===== config.mk =====
export PLATFORM = ihp-sg13g2
export DESIGN_NAME = sensor_scan_scheduler
export DESIGN_NICKNAME = d
export VERILOG_FILES = /design/src/rtl/sensor_sched_pkg.sv /design/src/rtl/rr_arbiter4.sv /design/src/rtl/sensor_scan_scheduler.sv
export SDC_FILE = /design/constraint.sdc
export NUM_CORES = 1
export LEC_CHECK = 0
export ABC_AREA = 1
export BUFFER_PORTS_ARGS = -buffer_cell sg13g2_buf_2
export CAP_MARGIN = 20
export CORE_MARGIN = 20
export CORE_UTILIZATION = 40
export DETAILED_ROUTE_END_ITERATION = 6
export PLACE_DENSITY = 0.6
export REMOVE_ABC_BUFFERS = 1
export SLEW_MARGIN = 40
export SYNTH_ARGS = -nofsm -noshare
export SYNTH_HDL_FRONTEND = slang
export SYNTH_SLANG_ARGS = --single-unit

===== constraint.sdc =====
create_clock -name clk -period 1.2 [get_ports clk]
set_input_delay 0.18 -clock clk [delete_from_list [all_inputs] [get_ports clk]]
set_output_delay 0.18 -clock clk [all_outputs]
set_load 0.05 [all_outputs]

===== src/rtl/sensor_sched_pkg.sv =====
// Shared types and constants for the sensor scan scheduler and its arbiter.
package sensor_sched_pkg;

    localparam int NCH    = 4;
    localparam int CH_W   = 2;
    localparam int DATA_W = 8;

    localparam logic [7:0] ALARM_CNT_MAX = 8'hFF;

    typedef enum logic [1:0] {
        IDLE,
        GRANT,
        SETTLE,
        SAMPLE
    } state_t;

    function automatic logic [7:0] sat_inc(input logic [7:0] v);
        return (v == ALARM_CNT_MAX) ? v : v + 8'd1;
    endfunction

endpackage


===== src/rtl/rr_arbiter4.sv =====
// Combinational 4-way round-robin arbiter: picks the first requester after i_last.
module rr_arbiter4
    import sensor_sched_pkg::*;
(
    input  logic [NCH-1:0]  i_req,
    input  logic [CH_W-1:0] i_last,
    output logic [NCH-1:0]  o_grant,
    output logic [CH_W-1:0] o_idx,
    output logic            o_any
);

    logic [CH_W-1:0] w_cand;

    always_comb begin
        // NOTE: every output gets a default first so no path leaves it unassigned (no latch).
        o_grant = '0;
        o_idx   = '0;
        o_any   = 1'b0;
        w_cand  = '0;
        // Offsets 1..NCH wrap back to i_last itself, so the last winner has lowest priority.
        for (int i = 1; i <= NCH; i++) begin
            w_cand = i_last + CH_W'(i);
            if (!o_any && i_req[w_cand]) begin
                o_any           = 1'b1;
                o_idx           = w_cand;
                o_grant[w_cand] = 1'b1;
            end
        end
    end

endmodule


===== src/rtl/sensor_scan_scheduler.sv =====
// Scan scheduler: ticks, round-robin grants one sensor sample into the change
// detector, waits for its result to settle, then records alarms and events.
module sensor_scan_scheduler
    import sensor_sched_pkg::*;
#(
    parameter int SETTLE_CYC = 3,
    parameter int PERIOD_W   = 8
) (
    input  logic                clk,
    input  logic                rst_n,
    input  logic                en,
    input  logic [PERIOD_W-1:0] period,
    input  logic [3:0]          req_valid,
    input  logic [31:0]         req_data,
    output logic [3:0]          req_ready,
    output logic [7:0]          cop_r0,
    output logic [1:0]          cop_check,
    input  logic                cop_q,
    input  logic [1:0]          cop_q1,
    input  logic [3:0]          alarm_clr,
    output logic [3:0]          alarm_flags,
    output logic [7:0]          alarm_cnt,
    output logic                evt_valid,
    output logic                evt_alarm,
    output logic [1:0]          evt_ch,
    output logic                busy
);

    state_t              r_state;
    logic [PERIOD_W-1:0] r_tick_cnt;
    logic                r_tick_pend;
    logic [CH_W-1:0]     r_ptr;
    logic [CH_W-1:0]     r_sel;
    logic [3:0]          r_settle_cnt;
    logic [NCH-1:0]      r_req_ready;
    logic [DATA_W-1:0]   r_cop_r0;
    logic [CH_W-1:0]     r_cop_check;
    logic [NCH-1:0]      r_alarm_flags;
    logic [7:0]          r_alarm_cnt;
    logic                r_evt_valid;
    logic                r_evt_alarm;
    logic [CH_W-1:0]     r_evt_ch;
    logic                r_busy;

    logic                w_tick;
    logic                w_start;
    logic [NCH-1:0]      w_arb_grant;
    logic [CH_W-1:0]     w_arb_idx;
    logic                w_arb_any;
    logic [NCH-1:0]      w_set_mask;
    logic                w_echo_unused;

    rr_arbiter4 u_arb (
        .i_req   (req_valid),
        .i_last  (r_ptr),
        .o_grant (w_arb_grant),
        .o_idx   (w_arb_idx),
        .o_any   (w_arb_any)
    );

    assign w_tick     = en && (r_tick_cnt == '0);
    assign w_start    = en && (w_tick || r_tick_pend) && w_arb_any;
    assign w_set_mask = (r_state == SAMPLE && cop_q) ? (NCH'(1) << r_sel) : '0;
    // The detector's channel echo is not trusted; the registered sel decides the channel.
    assign w_echo_unused = ^cop_q1;

    always_ff @(posedge clk or negedge rst_n) begin
        // NOTE: sequential state uses non-blocking assignments so every flop samples pre-edge values.
        if (!rst_n) begin
            r_tick_cnt <= '0;
        end else if (en) begin
            r_tick_cnt <= w_tick ? period : r_tick_cnt - PERIOD_W'(1);
        end
    end

    always_ff @(posedge clk or negedge rst_n) begin
        if (!rst_n) begin
            r_state       <= IDLE;
            r_tick_pend   <= 1'b0;
            r_ptr         <= CH_W'(NCH - 1);
            r_sel         <= '0;
            r_settle_cnt  <= '0;
            r_req_ready   <= '0;
            r_cop_r0      <= '0;
            r_cop_check   <= '0;
            r_alarm_flags <= '0;
            r_alarm_cnt   <= '0;
            r_evt_valid   <= 1'b0;
            r_evt_alarm   <= 1'b0;
            r_evt_ch      <= '0;
            r_busy        <= 1'b0;
        end else begin
            r_evt_valid   <= 1'b0;
            r_evt_alarm   <= 1'b0;
            r_evt_ch      <= '0;
            // A set in SAMPLE wins over a clear landing in the same cycle.
            r_alarm_flags <= (r_alarm_flags & ~alarm_clr) | w_set_mask;

            case (r_state)
                IDLE: begin
                    r_tick_pend <= 1'b0;
                    if (w_start) begin
                        r_state     <= GRANT;
                        r_sel       <= w_arb_idx;
                        r_req_ready <= w_arb_grant;
                        r_busy      <= 1'b1;
                    end
                end
                GRANT: begin
                    r_req_ready  <= '0;
                    r_cop_r0     <= req_data[r_sel*DATA_W +: DATA_W];
                    r_cop_check  <= r_sel;
                    r_ptr        <= r_sel;
                    r_settle_cnt <= 4'(SETTLE_CYC - 1);
                    r_state      <= SETTLE;
                    if (!en)         r_tick_pend <= 1'b0;
                    else if (w_tick) r_tick_pend <= 1'b1;
                end
                SETTLE: begin
                    if (!en)         r_tick_pend <= 1'b0;
                    else if (w_tick) r_tick_pend <= 1'b1;
                    if (r_settle_cnt == '0) r_state <= SAMPLE;
                    else                    r_settle_cnt <= r_settle_cnt - 4'd1;
                end
                SAMPLE: begin
                    r_evt_valid <= 1'b1;
                    r_evt_alarm <= cop_q;
                    r_evt_ch    <= r_sel;
                    if (cop_q) r_alarm_cnt <= sat_inc(r_alarm_cnt);
                    // Passing through IDLE takes no cycle, so back-to-back scans stay SETTLE_CYC+2 apart.
                    r_tick_pend <= 1'b0;
                    if (w_start) begin
                        r_state     <= GRANT;
                        r_sel       <= w_arb_idx;
                        r_req_ready <= w_arb_grant;
                    end else begin
                        r_state <= IDLE;
                        r_busy  <= 1'b0;
                    end
                end
                default: r_state <= IDLE;
            endcase
        end
    end

    assign req_ready   = r_req_ready;
    assign cop_r0      = r_cop_r0;
    assign cop_check   = r_cop_check;
    assign alarm_flags = r_alarm_flags;
    assign alarm_cnt   = r_alarm_cnt;
    assign evt_valid   = r_evt_valid;
    assign evt_alarm   = r_evt_alarm;
    assign evt_ch      = r_evt_ch;
    assign busy        = r_busy;

endmodule

==> out/metrics.cfg, run 1 <==
[global_routing]
grt.metal2_usage = 0.156
grt_overflow_total = 0
grt_pass1_vias = 2554
grt_max_degree = 9
use_metal4 = 0
use_metal3 = 0.0972
antenna_found_initial = 0
grt_busiest_layer = Metal2
grt_usage = 0.0617
grt_pass1_wl_um = 15400

[worst_setup_path]
worstPathArrival_ps = 1210
rr_worst_depth = 9
worstPathMaxFanout = 7
timing.rr.start = r_tick_cnt[0]
cp-start-kind = flop
cp.required_ps = 1310
r2r_end = r_tick_cnt[7]
cp_slowest_cell = dfrbpq_2
worst-path-buf-inv = 1
cpLargestDelayFamily = simple AND/OR/NAND/NOR gates
path_class = reg -> reg
ff2ff_setup_slack_ps = 100
cpPeakStageDelay_ps = 210
crit_chain = nor2_2 -> nand3_1 -> nor2_2 -> nand2_2 -> nor2_2 -> nand2_2 -> inv_4 -> nand2_2 -> o21ai_1
crit_path_end_kind = flop

[final_layout]
multi_input_area_mm2 = 0.00198
layout-drive-gt1-share = 0.271
syn_to_final_growth_pct = 23.9
diodes = 0
regArea_mm2 = 0.00245
nNetsFinal = 508
n_fill_cell = 722
final_util = 0.516

[synthesis]
netlist_area_mm2 = 0.00482
yosysWarnings = 1
synth_common_cells = 61 x nand2_1, 51 x inv_1, 50 x dfrbpq_1
synth_top_area_frac = 0.508
postSynthAreaPerCell_um2 = 14.7
ys_ff_latch = 50
synth_most_common_cell = nand2_1
ys_seq_area_frac = 0.508
yosys.area.top_type = dfrbpq_1
synth_area_leaders = dfrbpq_1 51%, nand2_1 9.2%, inv_1 5.8%
synth_cell_types = 24
synth_cells = 327
ys.flop_type = dfrbpq_1

[placement]
place_congestion = 0.510
hpwlAfterDp_um = 8100
io_buffers = 82

[sta]
worst_pin_slew_ps = 382
drv_slew = 0
whs_ps = 76.5
setup_violations = 0
slew_headroom = 0.848
finalHoldViolations = 0
skew_ps = 3.68
rsz0062_at_grt = true
drv_fanout = 0
max_freq_mhz = 907
period_share = 0.919
fin_crit_ps = 1100

[worst_hold_path]
hp-class = in -> reg
hold_end = alarm_flags[0]
min_from = alarm_clr[0]
whs_path_depth = 2

[clocking]
cts_tree = built
cts_max_path_buffers = 2
cts.clk_slew.worst_paths_ps = 50
postCtsHoldBufs = 0
clockRootBuffer = buf_4
clk_latency_ps = 240
htreeDepth = 3
cts_made_buffers = 9
clock-sinks = 50

[pwr]
powerDensity_mw_per_mm2 = 1060
p_leak_nw = 372
vdd_drop_max_v = 0.0116

[floorplanning]
tapCellCount = 0
fp.dieH_um = 150
core_area_mm2 = 0.0116
start_util = 0.416
rows = 28
die-area_mm2 = 0.0224
die_x_um = 150
pin_count = 85

[routing]
wire_per_inst_um = 21.9
routed_wl_um = 10100
drtPass1Iterations = 4
antenna_left = 0
first_iter_violations = 114
viasPerCell = 5.33
drc = 0
via_count = 2441

[status]
status = completed

[job]
drv_cap = 0

-- per-layer routing --
| layer | up-vias | routed length, µm |
|---|---|---|
| Metal4 | 0 | 130 |
| Metal1 | 1355 | - |
| Metal5 | - | 0 |
| Metal3 | 30 | 4430 |
| Metal2 | 1056 | 5490 |
-- worst max-delay path by stage --
stage,from,end,cells after the start
after floorplan,alarm_cnt[0],alarm_cnt[0],8
after global placement,r_ptr[0],r_sel[1],8
after detailed placement,r_ptr[0],req_ready[2],10
after CTS,r_ptr[0],req_ready[2],10
after global routing,r_ptr[0],req_ready[3],12
final,r_tick_cnt[0],r_tick_cnt[7],9
-- kinds of logic after synthesis --
group / synth area share
xor+xnor: 0.0241
flops: 0.508
compound gates: 0.147
simple gates: 0.237
buf+inv: 0.0836
-- worst register-to-register path: stages, from the launching register on --
cell and delay, ps:
dfrbpq_2 210, nor2_2 70, nand3_1 150, nor2_2 130, nand2_2 90, nor2_2 90
nand2_2 90, inv_4 60, nand2_2 50, o21ai_1 40
-- through the flow --
step	cells	power, mW	TNS [ps]	setup WS [ps]	cell area [µm²]
global route	458	6.75	-38.0	-20.2	5970
finish	458	6.36	0	97.6	5970
CTS	452	6.36	0	10.8	5900
floorplan	322	4.90	-94.6	-35.0	4740
global placement	437	5.65	0	49.8	5740
detailed placement	437	5.69	0	11.9	5740
-- cells in the final DEF (no fill, tap or decap), types with 5 or more instances in the layout --
| cell type | n |
|---|---|
| dfrbpq_1 | 48 |
| nor2_2 | 8 |
| o21ai_1 | 22 |
| nor2b_1 | 5 |
| buf_1 | 35 |
| inv_1 | 57 |
| a22oi_1 | 15 |
| buf_2 | 84 |
| xnor2_1 | 6 |
| nand3_1 | 13 |
| a221oi_1 | 6 |
| nor2_1 | 28 |
| a21o_1 | 5 |
| nand2_1 | 59 |
| nor3_1 | 5 |
| nand2_2 | 12 |
| a21oi_1 | 20 |
| buf_4 | 10 |
-- timing repair --
item                                   CTS  global route
resized for setup                        0             8
setup buffers                            0             6
setup endpoints to repair                0            19
endpoints found under the hold margin    0             0
-- report_power, final --
part	switching [mW]	total [mW]	internal [mW]
Combinational	1.60	2.46	0.866
Sequential	0.223	3.23	3.00
Clock	0.378	0.669	0.292
Total	2.20	6.36	4.16
-- registers in the layout (all words and copies together) (netlist names), 4 cells and up --
| name | flops |
|---|---|
| cop_r0 | 8 |
| alarm_flags | 4 |
| alarm_cnt | 8 |
| req_ready | 4 |
| r_tick_cnt | 8 |
| r_settle_cnt | 4 |
-- final cells by class --
type                       instances  share of cell area
multi-input combinational        216               0.332
clock inverter                     6             0.00547
timing repair buffer             121               0.176
sequential                        50               0.411
inverter                          56              0.0538
clock buffer                       9              0.0219
Power figures use the tool's default switching activity.
==> run 2, diff against run 1 <==
Settings changed: ABC_AREA 1 to not set, PLACE_DENSITY 0.6 to 0.61.
==> out/metrics.cfg, run 2 <==
[synthesis]
synth_cells = 241
yosysWarnings = 1
ys_ff_latch = 50
synth_area_leaders = dfrbpq_1 52%, mux4_1 6.5%, mux2_1 5.4%
ys.flop_type = dfrbpq_1
netlist_area_mm2 = 0.00470
synth_cell_types = 37
ys_seq_area_frac = 0.521
yosys.area.top_type = dfrbpq_1
postSynthAreaPerCell_um2 = 19.5
synth_common_cells = 50 x dfrbpq_1, 20 x o21ai_1, 18 x nor2_1
synth_top_area_frac = 0.521
synth_most_common_cell = dfrbpq_1

[pwr]
vdd_drop_max_v = 0.00708
p_leak_nw = 364
powerDensity_mw_per_mm2 = 1100

[routing]
routed_wl_um = 9500
wire_per_inst_um = 27.1
viasPerCell = 5.83
drc = 0
drtPass1Iterations = 4
first_iter_violations = 160
via_count = 2040
antenna_left = 0

[clocking]
cts.clk_slew.worst_paths_ps = 50
cts_tree = built
htreeDepth = 3
clockRootBuffer = buf_4
cts_max_path_buffers = 2
cts_made_buffers = 9
postCtsHoldBufs = 0
cts_setup_buffers = 0
clock-sinks = 50
cts_resized = 0
clk_latency_ps = 230

[placement]
hpwlAfterDp_um = 7570
place_congestion = 0.519
io_buffers = 82
placed_cell_area_mm2 = 0.00550

[final_layout]
layout_common_cells = 88 x buf_2, 50 x dfrbpq_1, 20 x o21ai_1
syn_to_final_growth_pct = 20.4
mostFrequentLayoutCell = buf_2
layout-drive-gt1-share = 0.320
diodes = 0
nNetsFinal = 400
fin_area_mm2 = 0.00566

[worst_setup_path]
cp_slowest_cell = dfrbpq_1
crit_chain = and2_2 -> nand2_2 -> inv_2 -> and2_1 -> nand4_1 -> xnor2_1
worstPathArrival_ps = 1210
cp.required_ps = 1320
cpLargestDelayFamily = simple AND/OR/NAND/NOR gates
crit_path_end_kind = flop
cp-start-kind = flop
path_class = reg -> reg
worstPathMaxFanout = 7
cpPeakStageDelay_ps = 260
worst-path-buf-inv = 1

[sta]
max_freq_mhz = 914
setup_violations = 0
slew_headroom = 0.898
skew_ps = 5.22
whs_ps = 110
rsz0062_at_grt = false
finalHoldViolations = 0
drv_fanout = 0
fin_setup_tns_ps = 0
drv_slew = 0
fin_crit_ps = 1090
period_share = 0.911
worst_pin_slew_ps = 255

[floorplanning]
start_util = 0.427
die_x_um = 148
die-area_mm2 = 0.0220
tapCellCount = 0
pin_count = 85
rows = 27
fp.dieH_um = 148
core_area_mm2 = 0.0110

[worst_hold_path]
hp-class = in -> reg

[global_routing]
grt_pass1_vias = 2197
grt_pass1_wl_um = 14600
grt_usage = 0.0597
antenna_found_initial = 0
grt_max_degree = 9
grt_overflow_total = 0

[status]
status = completed

[job]
drv_cap = 0

==> run 2: changes by cell type after synthesis, moves of 7 or more <==
cell      delta
mux4_1       +8
nor3_1       +7
nor2_1      -10
nand2_1     -49
nand2b_1     +9
nand2_2      -9
nand3_1     -10
mux2_1      +14
a22oi_1     -11
inv_1       -45
==> run 2: final timing paths <==
kind | start | end | slack [ps] | depth (start not counted)
max in group asynchronous | rst_n | r_tick_cnt[7] | 620 | 3
setup reg to reg | r_state[0] | alarm_cnt[5] | 110 | 6
min in group asynchronous | rst_n | cop_r0[6] | 170 | 1
setup / recovery | r_state[0] | alarm_cnt[5] | 110 | 6
hold / removal | en | r_tick_pend | 110 | 3
hold reg to reg | alarm_cnt[5] | alarm_cnt[5] | 290 | 1
==> run 2: layout make-up <==
cell class | instances | area (µm²)
fill | 640 | 5360
inverter | 7 | 39.9
multi-input combinational | 172 | 2060
timing repair buffer | 106 | 945
clock buffer | 9 | 131
sequential | 50 | 2450
clock inverter | 6 | 32.7
==> run 2: logic make-up (layout without fill, tap and decap cells) <==
group | after synthesis | count (layout) | share of synthesized area
multiplexers | 22 | 22 | 0.119
AO/OA/AOI/OAI | 52 | 52 | 0.115
buffers and inverters | 19 | 128 | 0.0405
AND/OR/NAND/NOR | 92 | 92 | 0.187
flip-flops | 50 | 50 | 0.521
XOR/XNOR | 6 | 6 | 0.0185
==> run 2: through the flow <==
stage / total power, mW / std cells / util / setup slack, ps
finish: 6.25 / 350 / 0.514 / 106
global placement: 5.61 / 335 / 0.499 / 119
global route: 6.56 / 350 / 0.514 / 2.46
floorplan: 4.88 / 229 / - / -215
CTS: 6.31 / 350 / 0.514 / 95.4
detailed placement: 5.65 / 335 / 0.499 / 119
==> run 2: where the power goes <==
group          switching (mW)  internal [mW]
registers               0.300           3.01
logic                    1.28          0.987
clock network           0.372          0.292
total                    1.95           4.29
==> run 2: routing by layer <==
metal,routed length [µm],up-vias,global-route usage
Metal5,0,-,0
Metal4,14,0,0
Metal3,4130,6,0.0921
Metal2,5360,912,0.154
Metal1,-,1122,-
==> run 2: tightest hold or removal path, stage by stage <==
cell     delay (ps)
buf_2            70
nand2_1          40
nor2_1           30
